==> config.mk <==
export PLATFORM = asap7
export DESIGN_NAME = sdpram_rd_arbiter
export DESIGN_NICKNAME = d
export VERILOG_FILES = /design/src/rtl/sdpram_arb_pkg.sv /design/src/rtl/sdpram_rd_lat_pipe.sv /design/src/rtl/sdpram_rd_arbiter.sv
export SDC_FILE = /design/constraint.sdc
export NUM_CORES = 1
export LEC_CHECK = 0
export ABC_AREA = 1
export BUFFER_PORTS_ARGS = -buffer_cell BUFx2_ASAP7_75t_R
export CORE_MARGIN = 1.5
export CORE_UTILIZATION = 55
export CORNER = BC
export CTS_CLUSTER_SIZE = 40
export DETAILED_ROUTE_END_ITERATION = 16
export GPL_ROUTABILITY_DRIVEN = 0
export GPL_TIMING_DRIVEN = 1
export PLACE_DENSITY = 0.83
export SYNTH_ARGS = -nofsm -noshare
export SYNTH_HDL_FRONTEND = slang
export SYNTH_SLANG_ARGS = --single-unit
==> constraint.sdc <==
# times in ps, capacitances in fF
create_clock -name rd_clk_tb -period 280 [get_ports rd_clk_tb]
set_input_delay 42 -clock rd_clk_tb [delete_from_list [all_inputs] [get_ports rd_clk_tb]]
set_output_delay 42 -clock rd_clk_tb [all_outputs]
set_load 2 [all_outputs]
==> src/rtl/sdpram_arb_pkg.sv <==
// ---------------------------------------------------------------------------
// sdpram_arb_pkg
// Shared types and constants for the two-requester SDP-RAM read arbiter:
// FSM state encoding, default bus widths, legal RAM read latencies, the
// round-robin reset value and a small id-to-one-hot helper.
// ---------------------------------------------------------------------------
package sdpram_arb_pkg;

  localparam int ARB_ADDR_W   = 10;
  localparam int ARB_DATA_W   = 8;
  localparam int ARB_LEN_W    = 8;

  // Legal RAM read latencies: bare array, or array plus output register.
  localparam int RD_LAT_NOREG = 1;
  localparam int RD_LAT_OREG  = 2;

  // "Last served" resets to requester 1 so requester 0 wins the first tie.
  localparam logic RR_LAST_RST = 1'b1;

  typedef enum logic [1:0] {
    ST_IDLE  = 2'd0,
    ST_ISSUE = 2'd1,
    ST_DRAIN = 2'd2,
    ST_FIN   = 2'd3
  } arb_state_e;

  function automatic logic [1:0] id2oh(input logic id);
    return id ? 2'b10 : 2'b01;
  endfunction

endpackage

==> src/rtl/sdpram_rd_lat_pipe.sv <==
// ---------------------------------------------------------------------------
// sdpram_rd_lat_pipe
// Delay line carrying the "address issued" flag and its owner id alongside
// the RAM read, so they line up with ram_rd_data DEPTH cycles later.
// Ports:
//   rd_clk_tb  in   clock
//   tb_rst     in   async active-high clear (drops any in-flight words)
//   i_vld/i_id in   address issued this cycle / owner
//   o_vld/o_id out  same, delayed by DEPTH cycles
// ---------------------------------------------------------------------------
module sdpram_rd_lat_pipe
  import sdpram_arb_pkg::*;
#(
  parameter int DEPTH = RD_LAT_NOREG
) (
  input  logic rd_clk_tb,
  input  logic tb_rst,
  input  logic i_vld,
  input  logic i_id,
  output logic o_vld,
  output logic o_id
);

  logic [DEPTH:1] r_vld_pipe;
  logic [DEPTH:1] r_id_pipe;

  always_ff @(posedge rd_clk_tb or posedge tb_rst) begin
    if (tb_rst) begin
      r_vld_pipe <= '0;
      r_id_pipe  <= '0;
    end else begin
      r_vld_pipe[1] <= i_vld;
      r_id_pipe[1]  <= i_id;
      for (int s = 2; s <= DEPTH; s++) begin
        r_vld_pipe[s] <= r_vld_pipe[s-1];
        r_id_pipe[s]  <= r_id_pipe[s-1];
      end
    end
  end

  assign o_vld = r_vld_pipe[DEPTH];
  assign o_id  = r_id_pipe[DEPTH];

endmodule

==> src/rtl/sdpram_rd_arbiter.sv <==
// ---------------------------------------------------------------------------
// sdpram_rd_arbiter
// Round-robin burst read arbiter in front of a simple dual-port RAM read port.
// Two requesters each ask for a burst (start address + word count); the
// winner gets a one-cycle gnt, its addresses are streamed one per cycle, the
// returned words come back tagged with rd_id, and done pulses once the last
// word has been delivered.
// Ports:
//   rd_clk_tb, tb_rst          clock, async active-high reset
//   req[1:0]                   burst requests (held until gnt)
//   start_addr0/1, len0/1      burst parameters per requester
//   gnt[1:0]                   one-hot grant pulse
//   ram_rd_addr, ram_rd_data   RAM read port (address registered)
//   rd_valid, rd_data, rd_id   returned word, registered
//   done[1:0]                  burst-complete pulse
//   busy                       FSM not idle
// RD_LATENCY must be 1 or 2 (RAM without / with output register).
// ---------------------------------------------------------------------------
module sdpram_rd_arbiter
  import sdpram_arb_pkg::*;
#(
  parameter int ADDR_WIDTH = ARB_ADDR_W,
  parameter int DATA_WIDTH = ARB_DATA_W,
  parameter int LEN_WIDTH  = ARB_LEN_W,
  parameter int RD_LATENCY = RD_LAT_NOREG
) (
  input  logic                  rd_clk_tb,
  input  logic                  tb_rst,
  input  logic [1:0]            req,
  input  logic [ADDR_WIDTH-1:0] start_addr0,
  input  logic [ADDR_WIDTH-1:0] start_addr1,
  input  logic [LEN_WIDTH-1:0]  len0,
  input  logic [LEN_WIDTH-1:0]  len1,
  output logic [1:0]            gnt,
  output logic [ADDR_WIDTH-1:0] ram_rd_addr,
  input  logic [DATA_WIDTH-1:0] ram_rd_data,
  output logic                  rd_valid,
  output logic [DATA_WIDTH-1:0] rd_data,
  output logic                  rd_id,
  output logic [1:0]            done,
  output logic                  busy
);

  arb_state_e            r_state, w_state_nxt;
  logic                  r_last;    // requester served by the previous burst
  logic                  r_owner;   // requester of the burst in flight
  logic [LEN_WIDTH-1:0]  r_cnt;     // words left in ISSUE, cycles left in DRAIN
  logic [ADDR_WIDTH-1:0] r_addr;
  logic [1:0]            r_gnt, r_done;
  logic                  r_rd_valid, r_rd_id;
  logic [DATA_WIDTH-1:0] r_rd_data;

  logic                  w_win, w_take, w_issue, w_last_word, w_drain_end;
  logic [1:0]            w_gnt_nxt, w_done_nxt;
  logic [LEN_WIDTH-1:0]  w_len_sel;
  logic [ADDR_WIDTH-1:0] w_addr_sel;
  logic                  w_pipe_vld, w_pipe_id;

  // On a tie the requester not served last wins; otherwise the lone requester.
  assign w_win       = (req == 2'b11) ? ~r_last : req[1];
  assign w_len_sel   = w_win ? len1 : len0;
  assign w_addr_sel  = w_win ? start_addr1 : start_addr0;
  assign w_last_word = (r_cnt == LEN_WIDTH'(1));
  assign w_drain_end = (r_cnt == '0);

  // ---- state register ----
  always_ff @(posedge rd_clk_tb or posedge tb_rst) begin
    if (tb_rst) r_state <= ST_IDLE;
    else        r_state <= w_state_nxt;
  end

  // ---- next state ----
  always_comb begin
    w_state_nxt = r_state;
    case (r_state)
      ST_IDLE:  if (|req) w_state_nxt = (w_len_sel == '0) ? ST_FIN : ST_ISSUE;
      ST_ISSUE: if (w_last_word) w_state_nxt = ST_DRAIN;
      ST_DRAIN: if (w_drain_end) w_state_nxt = ST_FIN;
      ST_FIN:   w_state_nxt = ST_IDLE;
      default:  w_state_nxt = ST_IDLE;
    endcase
  end

  // ---- outputs (next values of the registered pulses) ----
  always_comb begin
    w_take     = 1'b0;
    w_issue    = 1'b0;
    w_gnt_nxt  = '0;
    w_done_nxt = '0;
    case (r_state)
      ST_IDLE: if (|req) begin
        w_take    = 1'b1;
        w_gnt_nxt = id2oh(w_win);
      end
      ST_ISSUE: w_issue    = 1'b1;
      ST_FIN:   w_done_nxt = id2oh(r_owner);
      default: ;
    endcase
  end

  // ---- burst datapath ----
  always_ff @(posedge rd_clk_tb or posedge tb_rst) begin
    if (tb_rst) begin
      r_cnt   <= '0;
      r_addr  <= '0;
      r_owner <= 1'b0;
      r_last  <= RR_LAST_RST;
      r_gnt   <= '0;
      r_done  <= '0;
    end else begin
      r_gnt  <= w_gnt_nxt;
      r_done <= w_done_nxt;
      if (w_take) begin
        r_owner <= w_win;
        r_cnt   <= w_len_sel;
        r_addr  <= w_addr_sel;
      end else if (w_issue) begin
        // Last address stays on the bus; the counter is reused for DRAIN.
        if (w_last_word) begin
          r_cnt <= LEN_WIDTH'(RD_LATENCY - 1);
        end else begin
          r_cnt  <= r_cnt - 1'b1;
          r_addr <= r_addr + 1'b1;
        end
      end else if (r_state == ST_DRAIN && !w_drain_end) begin
        r_cnt <= r_cnt - 1'b1;
      end
      if (r_state == ST_FIN) r_last <= r_owner;
    end
  end

  // Issue flag travels with the RAM read so it meets ram_rd_data.
  sdpram_rd_lat_pipe #(.DEPTH(RD_LATENCY)) u_lat_pipe (
    .rd_clk_tb (rd_clk_tb),
    .tb_rst    (tb_rst),
    .i_vld     (w_issue),
    .i_id      (r_owner),
    .o_vld     (w_pipe_vld),
    .o_id      (w_pipe_id)
  );

  always_ff @(posedge rd_clk_tb or posedge tb_rst) begin
    if (tb_rst) begin
      r_rd_valid <= 1'b0;
      r_rd_data  <= '0;
      r_rd_id    <= 1'b0;
    end else begin
      r_rd_valid <= w_pipe_vld;
      r_rd_data  <= w_pipe_vld ? ram_rd_data : '0;
      r_rd_id    <= w_pipe_vld ? w_pipe_id : 1'b0;
    end
  end

  assign gnt         = r_gnt;
  assign done        = r_done;
  assign ram_rd_addr = r_addr;
  assign rd_valid    = r_rd_valid;
  assign rd_data     = r_rd_data;
  assign rd_id       = r_rd_id;
  assign busy        = (r_state != ST_IDLE);

endmodule

# After elaboration in Yosys (flattened, before gate mapping)
# Cells that the tools add are included.
[word_totals]
input_bits = 48
output_inout_bits = 25
reg_bits = 38
[classes]
eq_ne = 9
bitwise = 1
muxes = 25
add_sub_neg = 2
reduce_logical = 11
[ops]
columns = ["op", "n"]
rows = [
  ["$mux W8", 6],
  ["$mux W10", 4],
  ["$mux W2", 9],
  ["$logic_not A8 Y1", 2],
  ["$add A10 B1 Y10 const B", 1],
  ["$eq A8 B1 Y1 const B", 1],
  ["$ne A2 B2 Y1 const B", 4],
  ["$pmux W2 S4", 1],
  ["$sub A8 B1 Y8 const B", 1],
  ["$eq A2 B2 Y1 const B", 3],
  ["$mux W1", 5],
  ["$reduce_bool A2 Y1", 2],
  ["$reduce_and A3 Y1", 1],
  ["$reduce_bool A3 Y1", 1],
  ["$eq A2 B1 Y1 const B", 1],
  ["$logic_not A2 Y1", 1],
  ["$reduce_and A2 Y1", 1],
  ["$reduce_or A2 Y1", 1],
  ["$logic_and A1 B1 Y1", 1],
  ["$logic_not A1 Y1", 1],
  ["$not A1 Y1", 1],
]

# Logic depth before layout (Yosys ltp)
# Gate-level depths: netlist (run 1).
[depth]
word_depth = 7
ltp_mapped = 8

# Modules after synthesis
# Synthesis (run 1) repeated with hierarchy kept, for this count alone.
[hier_totals]
cells_unflattened = 280
area_unflattened_um2 = 35.196
[by_module_without_submodules]
columns = ["module", "cells_each", "area_each_um2", "n_inst"]
rows = [
  ["sdpram_rd_arbiter", 274, 34.176, 1],
  ["sdpram_rd_lat_pipe", 6, 1.021, 1],
]

# Worst setup path before layout (run 1)
# No wires, ideal clock.
[synth_path]
path_type = "register to register"
start = "register r_state[0]"
end = "register r_cnt[1]"
path_slack_ps = 73.6
path_buffers = 1
t_required_ps = 265.4
arrival_time_ps = 191.7
stages_incl_launch_ff = 8
path_cell_list = "DFFASRHQNx1 -> NAND2x2 -> AOI21x1 -> INVx2 -> NAND2x1 -> AOI21x1 -> BUFx6f -> OA21x2"
[synth_between]
elab_chain_len = 4
elab_cells_between_ends = 9
[synth_lines]
columns = ["item", "line", "text"]
rows = [
  ["start, declared", "sdpram_rd_arbiter.sv:44", "arb_state_e r_state, w_state_nxt;"],
  ["start signal, assigned", "sdpram_rd_arbiter.sv:69", "else r_state <= w_state_nxt;"],
  ["$eq A2 B1 Y1", "sdpram_rd_arbiter.sv:90", "case (r_state)"],
  ["$mux W1", "sdpram_rd_arbiter.sv:90", ""],
  ["$mux W8", "sdpram_rd_arbiter.sv:117", "end else if (w_issue) begin"],
  ["$mux W8", "sdpram_rd_arbiter.sv:113", "if (w_take) begin"],
  ["end signal, assigned", "sdpram_rd_arbiter.sv:115", "r_cnt <= w_len_sel;"],
  ["end signal, assigned", "sdpram_rd_arbiter.sv:120", "r_cnt <= LEN_WIDTH'(RD_LATENCY - 1);"],
  ["end signal, assigned", "sdpram_rd_arbiter.sv:122", "r_cnt <= r_cnt - 1'b1;"],
  ["end, declared", "sdpram_rd_arbiter.sv:47", "logic [LEN_WIDTH-1:0] r_cnt;"],
]
# Parallel ways exist; a longest one is shown, timed or not.
# A chain may end at the register's enable or synchronous reset.

# Final worst setup path (run 1)
[layout_path]
start = "register r_state[0]"
end = "register r_addr[6], in the netlist ram_rd_addr[6]"
[layout_between]
elab_chain_len = 4
elab_cells_between_ends = 8
[layout_lines]
columns = ["item", "line", "text"]
rows = [
  ["$eq A2 B1 Y1 or $logic_not A2 Y1 (tied branches)", "sdpram_rd_arbiter.sv:90", ""],
  ["$mux W1", "sdpram_rd_arbiter.sv:90", ""],
  ["$reduce_bool A2 Y1 (no line) or $ne A2 B2 Y1 (tied branches)", "n/a", ""],
  ["$reduce_and A2 Y1 (no line)", "n/a", ""],
  ["end signal, assigned", "sdpram_rd_arbiter.sv:116", "r_addr <= w_addr_sel;"],
  ["end signal, assigned", "sdpram_rd_arbiter.sv:123", "r_addr <= r_addr + 1'b1;"],
  ["end, declared", "sdpram_rd_arbiter.sv:48", "logic [ADDR_WIDTH-1:0] r_addr;"],
]
# Parallel ways exist; a longest one is shown, timed or not.

==> qor.yml, run 1 <==
grt_max_degree: 27
coreArea_um2: 59.60
syn_to_final_growth_pct: 26.56
critical_path_depth: 5
timing.fmax_ghz: 4.154
ys_seq_area_frac: 0.4146
fin_crit_sh: 0.8597
reg2reg_depth: 5
clock_path_buffers: 2
cap_violations: 0
io_pins: 73
synthDistinctLibCells: 24
vias: 2592
min_path_type: "in2reg"
syn-cell-area_um2: 34.74
yosys_warnings: 1
fin_ws_ps: 39.27
place_area_um2: 43.07
die_area_um2: 119.9
ant_nets: 0
seqCellArea_um2: 14.41
grtUsageTotal: 0.07273
multi_input_comb_area_um2: 17.07
ys_ff_latch: 38
final_area_um2: 43.97
drive_gt1_frac: 0.3069
crit_fanout: 13
cp_num_buf_inv: 0
ctsHoldBuffers: 0
drt_iter0_drc: 48
num_rows: 28
synth_largest_area_cell: "DFFASRHQNx1"
synth_top_area_share: 0.4146
critPathCapture: "ram_rd_addr[6]"
finalHoldWorstSlack_ps: 11.14
startpoint_type: "flop"
most-common-layout-cells: "BUFx2 (77), INVx1 (57), NAND2x1 (46), DFFASRHQNx1 (38), TIEHIx1 (38)"
max-slew-margin-rel: 0.6792
grt_pass1_vias: 2484
htree_num_levels: 2
use_m4: 0.03305
cp.required_ps: 307
worstReg2RegStart: "r_state[0]"
worst_r2r_endpoint: "ram_rd_addr[6]"
dieHeight_um: 10.95
num-nets-final: 438
p_per_area_mw_per_mm2: 28570
vias_per_cell: 5.799
hpwl_um: 583.6
clock_sinks: 38
grt-busiest-layer: "M2"
post-route-util: 0.7378
drc_errors: 0
end_kind: "flop"
grt_pass1_wl_um: 1151
first_pass_iters: 3
postCtsSetupRepairBufs: 0
setup_total_negative_slack_ps: 0
outcome: "completed"
final.setup_skew_ps: 3.720
initial_core_util: 0.5829
post-route-min-period_ps: 240.7
worst_ep_arrival_time_ps: 268
postSynthCellCount: 276
post-place-ws_ps: 48.04
grt_use_m3: 0.1458
fill_cells: 344
cpPeakStageDelay_ps: 63
drt_wl_total_um: 704
clock_latency_ps: 39
crit_type: "reg2reg"
worstMarginPinSlew_ps: 102.7
final_common_cell: "BUFx2"
clk_pin_slew_worst_paths_ps: 28
dieWidth_um: 10.95
power.leakage_nw: 21.18
rsz0062_at_grt: "false"
clockRootBuffer: "BUFx2"
n_antenna_cell: 0
cpMaxStageDelayCell: "DFFASRHQNx1"
setup_viol: 0
peakVddDrop_uv: 6985
rrSetupSlack_ps: 39
slew_violations: 0
cts-resized-gates: 0
worst_path_dominant_cell_family: "simple AND/OR/NAND/NOR gates"
grt.m2_usage: 0.1550
crit_top_cell: "AOI21x1"
crit_start: "r_state[0]"
overflow: 0
wl_per_cell_um: 1.575
syn_avg_cell_area_um2: 0.1259
port_buffers: 72
synth.area.top_cells: "DFFASRHQNx1 (41%), NAND2x1 (12%), INVx1 (7.2%), NOR2x1 (6.0%), AND2x2 (5.8%)"
timing_hold_violations_final: 0
cts_buffers: 5
crit_chain: "NAND2x2 > AOI21x1 > NOR2x1 > AND2x2 > AOI21x1"
cts_tree: "built"
-- cell families (layout without fill, tap and decap cells) --
kind of cell,count (synthesis),count (layout),synth area share
other,1,38,0.001259
and+or+nand+nor,104,104,0.2681
AOI/OAI and AO/OA,67,67,0.2232
DFF,38,38,0.4146
buffers and inverters,66,144,0.09274
-- per-layer routing --
metal / share of wire / routed length, um
M7: 0 / 0
M2: 0.37 / 259
M3: 0.47 / 329
M4: 0.12 / 85
M6: 0 / 0
M5: 0.041 / 29
-- power breakdown --
| part | leakage (nW) | total [mW] | internal, mW | switching [mW] |
|---|---|---|---|---|
| Clock | 0.723 | 0.145 | 0.0745 | 0.0706 |
| Combinational | 16.2 | 0.701 | 0.302 | 0.400 |
| Sequential | 4.26 | 0.410 | 0.320 | 0.0903 |
| Total | 21.2 | 1.26 | 0.696 | 0.561 |
-- metrics by stage --
step	cells	power, mW
final	447	1.256
after global routing	447	1.305
after CTS	447	1.259
after detailed placement	439	1.118
after global placement	439	1.107
after floorplan	313	0.9958
-- synth_stat cells --
| master | number |
|---|---|
| AO21x1 | 15 |
| AOI22x1 | 13 |
| AOI21x1 | 14 |
| DFFASRHQNx1 | 38 |
| AND4x1 | 2 |
| BUFx6f | 1 |
| OR2x2 | 2 |
| NOR2x1 | 24 |
| OR4x1 | 2 |
| OR5x1 | 1 |
| AND3x1 | 2 |
| INVx2 | 2 |
| INVx1 | 57 |
| NOR3x1 | 1 |
| AO22x1 | 1 |
| BUFx2 | 4 |
| OAI21x1 | 16 |
| NAND2x1 | 46 |
| TIEHIx1 | 1 |
| BUFx3 | 2 |
| AND2x2 | 23 |
| OA21x2 | 7 |
| NAND2x2 | 1 |
| AOI221x1 | 1 |
-- worst reg2reg max path, stage by stage (launching register included) --
cell and delay, ps:
DFFASRHQNx1 63, NAND2x2 16, AOI21x1 39, NOR2x1 63
AND2x2 38, AOI21x1 9
-- flip-flops by register name, summed over array words and instances (netlist names) --
signal / count
rd_id: 1
r_state: 2
ram_rd_addr: 10
rd_data: 8
r_owner: 1
done: 2
r_cnt: 8
u_lat_pipe.o_vld: 1
gnt: 2
rd_valid: 1
r_last: 1
u_lat_pipe.o_id: 1
-- worst min path at each step --
| stage | end | start | cells after the start |
|---|---|---|---|
| after global routing | rd_data[4] | ram_rd_data[4] | 2 |
| after CTS | rd_data[4] | ram_rd_data[4] | 2 |
| after global placement | rd_id | u_lat_pipe.o_id | 1 |
| final | rd_data[4] | ram_rd_data[4] | 2 |
| after detailed placement | rd_id | u_lat_pipe.o_id | 1 |
| after floorplan | rd_id | u_lat_pipe.o_id | 1 |
-- area by class of cell --
cell class,count,area share
tie cells,38,0.03780
clock buffers,7,0.01890
repair buffers,77,0.1293
well taps,56,0.03714
inverters,59,0.05935
clock inverters,1,0.001658
multi-input cells,171,0.3883
flip-flops and latches,38,0.3276
Note: power is estimated with default switching activity, not from simulation.
==> inputs of run 2 (changes only) <==
- RECOVER_POWER: default -> 100
==> qor.yml, run 2 (same netlist as run 1, synthesis figures left out) <==
drc_errors: 0
end_kind: "flop"
post-route-util: 0.7356
seqPwrFrac: 0.327
power.leakage_nw: 20.98
clockPowerShare: 0.116
drt_wl_total_um: 701
cap_violations: 0
cts_buffers: 5
grt_pass1_wl_um: 1151
initial_core_util: 0.5829
comb_power_share: 0.557
vias: 2573
vias_per_cell: 5.756
grtUsageTotal: 0.07273
p_per_area_mw_per_mm2: 28460
dieWidth_um: 10.95
rsz0062_at_grt: "false"
timing_hold_violations_final: 0
grt_max_degree: 27
p_switching_uw: 557.0
cts-resized-gates: 0
dp_cells: 439
syn_to_final_growth_pct: 26.19
startpoint_type: "flop"
n_antenna_cell: 0
first_pass_iters: 3
cts_tree: "built"
num_rows: 28
clock_path_buffers: 2
timing.fmax_ghz: 4.082
drt_iter0_drc: 54
fin_crit_sh: 0.8750
finalHoldWorstSlack_ps: 11.01
port_buffers: 72
peakVddDrop_uv: 6965
final_common_cell: "BUFx2"
overflow: 0
setup_total_negative_slack_ps: 0
clock_latency_ps: 39
fin_cells: 447
ant_nets: 0
final.setup_skew_ps: 3.380
drive_gt1_frac: 0.3043
final_area_um2: 43.84
setup_viol: 0
worstMarginPinSlew_ps: 101.0
outcome: "completed"
p_int_uw: 690.6
crit_fanout: 13
crit_type: "reg2reg"
clk_pin_slew_worst_paths_ps: 27
worst_ep_arrival_time_ps: 272
largest_register_ffs: 10
num-nets-final: 438
max-slew-margin-rel: 0.6844
slew_violations: 0
postCtsSetupRepairBufs: 0
grt_pass1_vias: 2484
place_area_um2: 43.07
min_path_type: "in2reg"
io_pins: 73
coreArea_um2: 59.60
post-route-min-period_ps: 245.0
hpwl_um: 583.6
dieHeight_um: 10.95
ctsHoldBuffers: 0
die_area_um2: 119.9
fill_cells: 346
cp.required_ps: 307
swShare: 0.4464
wl_per_cell_um: 1.568
most-common-layout-cells: "BUFx2 (82), INVx1 (57), NAND2x1 (47), DFFASRHQNx1 (38), TIEHIx1 (38)"
clock_sinks: 38
clockRootBuffer: "BUFx2"
htree_num_levels: 2
[run 2: changes by cell type in the layout (fill, tap and decap cells not counted)]
cell,change
BUFx3,-5
NAND2x2,-1
NAND2x1,+1
BUFx2,+5
[run 2: per-stage QoR]
step / total power, mW / setup WS, ps
2_1_floorplan: 0.9958 / 73.61
3_3_place_gp: 1.107 / 51.60
3_5_place_dp: 1.118 / 48.04
4_1_cts: 1.259 / 41.97
5_1_grt: 1.298 / 27.09
6_report: 1.248 / 35.00
[run 2: area by class of cell]
class | count | area [um^2] | share of cell area
clock buffers | 7 | 0.8311 | 0.01896
clock inverters | 1 | 0.07290 | 0.001663
inverters | 59 | 2.610 | 0.05953
multi-input cells | 171 | 17.01 | 0.3881
flip-flops and latches | 38 | 14.41 | 0.3286
well taps | 56 | 1.633 | 0.03725
tie cells | 38 | 1.662 | 0.03791
repair buffers | 77 | 5.613 | 0.1280
[run 2: worst paths after layout]
path / start / endpoint / slack [ps] / depth (start not counted)
setup / recovery: r_state[0] / ram_rd_addr[6] / 35 / 5
hold / removal: ram_rd_data[4] / rd_data[4] / 11 / 2
setup reg to reg: r_state[0] / ram_rd_addr[6] / 35 / 5
hold reg to reg: u_lat_pipe.o_id / rd_id / 33 / 1
max in group asynchronous: tb_rst / ram_rd_addr[0] / 186 / 3
min in group asynchronous: tb_rst / ram_rd_addr[8] / 17 / 2
[run 2: critical path, stage by stage (launching register included)]
cell         delay (ps)
DFFASRHQNx1          59
NAND2x1              22
AOI21x1              41
NOR2x1               63
AND2x2               34
AOI21x1               9
[run 2: power by group through the flow]
stage	sequential (mW)	combinational [mW]	clock, mW
2_1_floorplan	0.401	0.595	0
5_1_grt	0.414	0.733	0.150
4_1_cts	0.409	0.705	0.145
3_5_place_dp	0.415	0.703	0
6_report	0.408	0.695	0.145
3_3_place_gp	0.414	0.693	0
[run 2: metal layers]
metal,routed length [um],share of wire,global-route usage,up-vias
M1,-,-,-,1047
M2,255,0.36,0.1550,1327
M3,327,0.47,0.1458,164
M4,89,0.13,0.03305,35
M5,28,0.040,0.02013,0
M6,0,0,0,0
M7,0,0,0,-
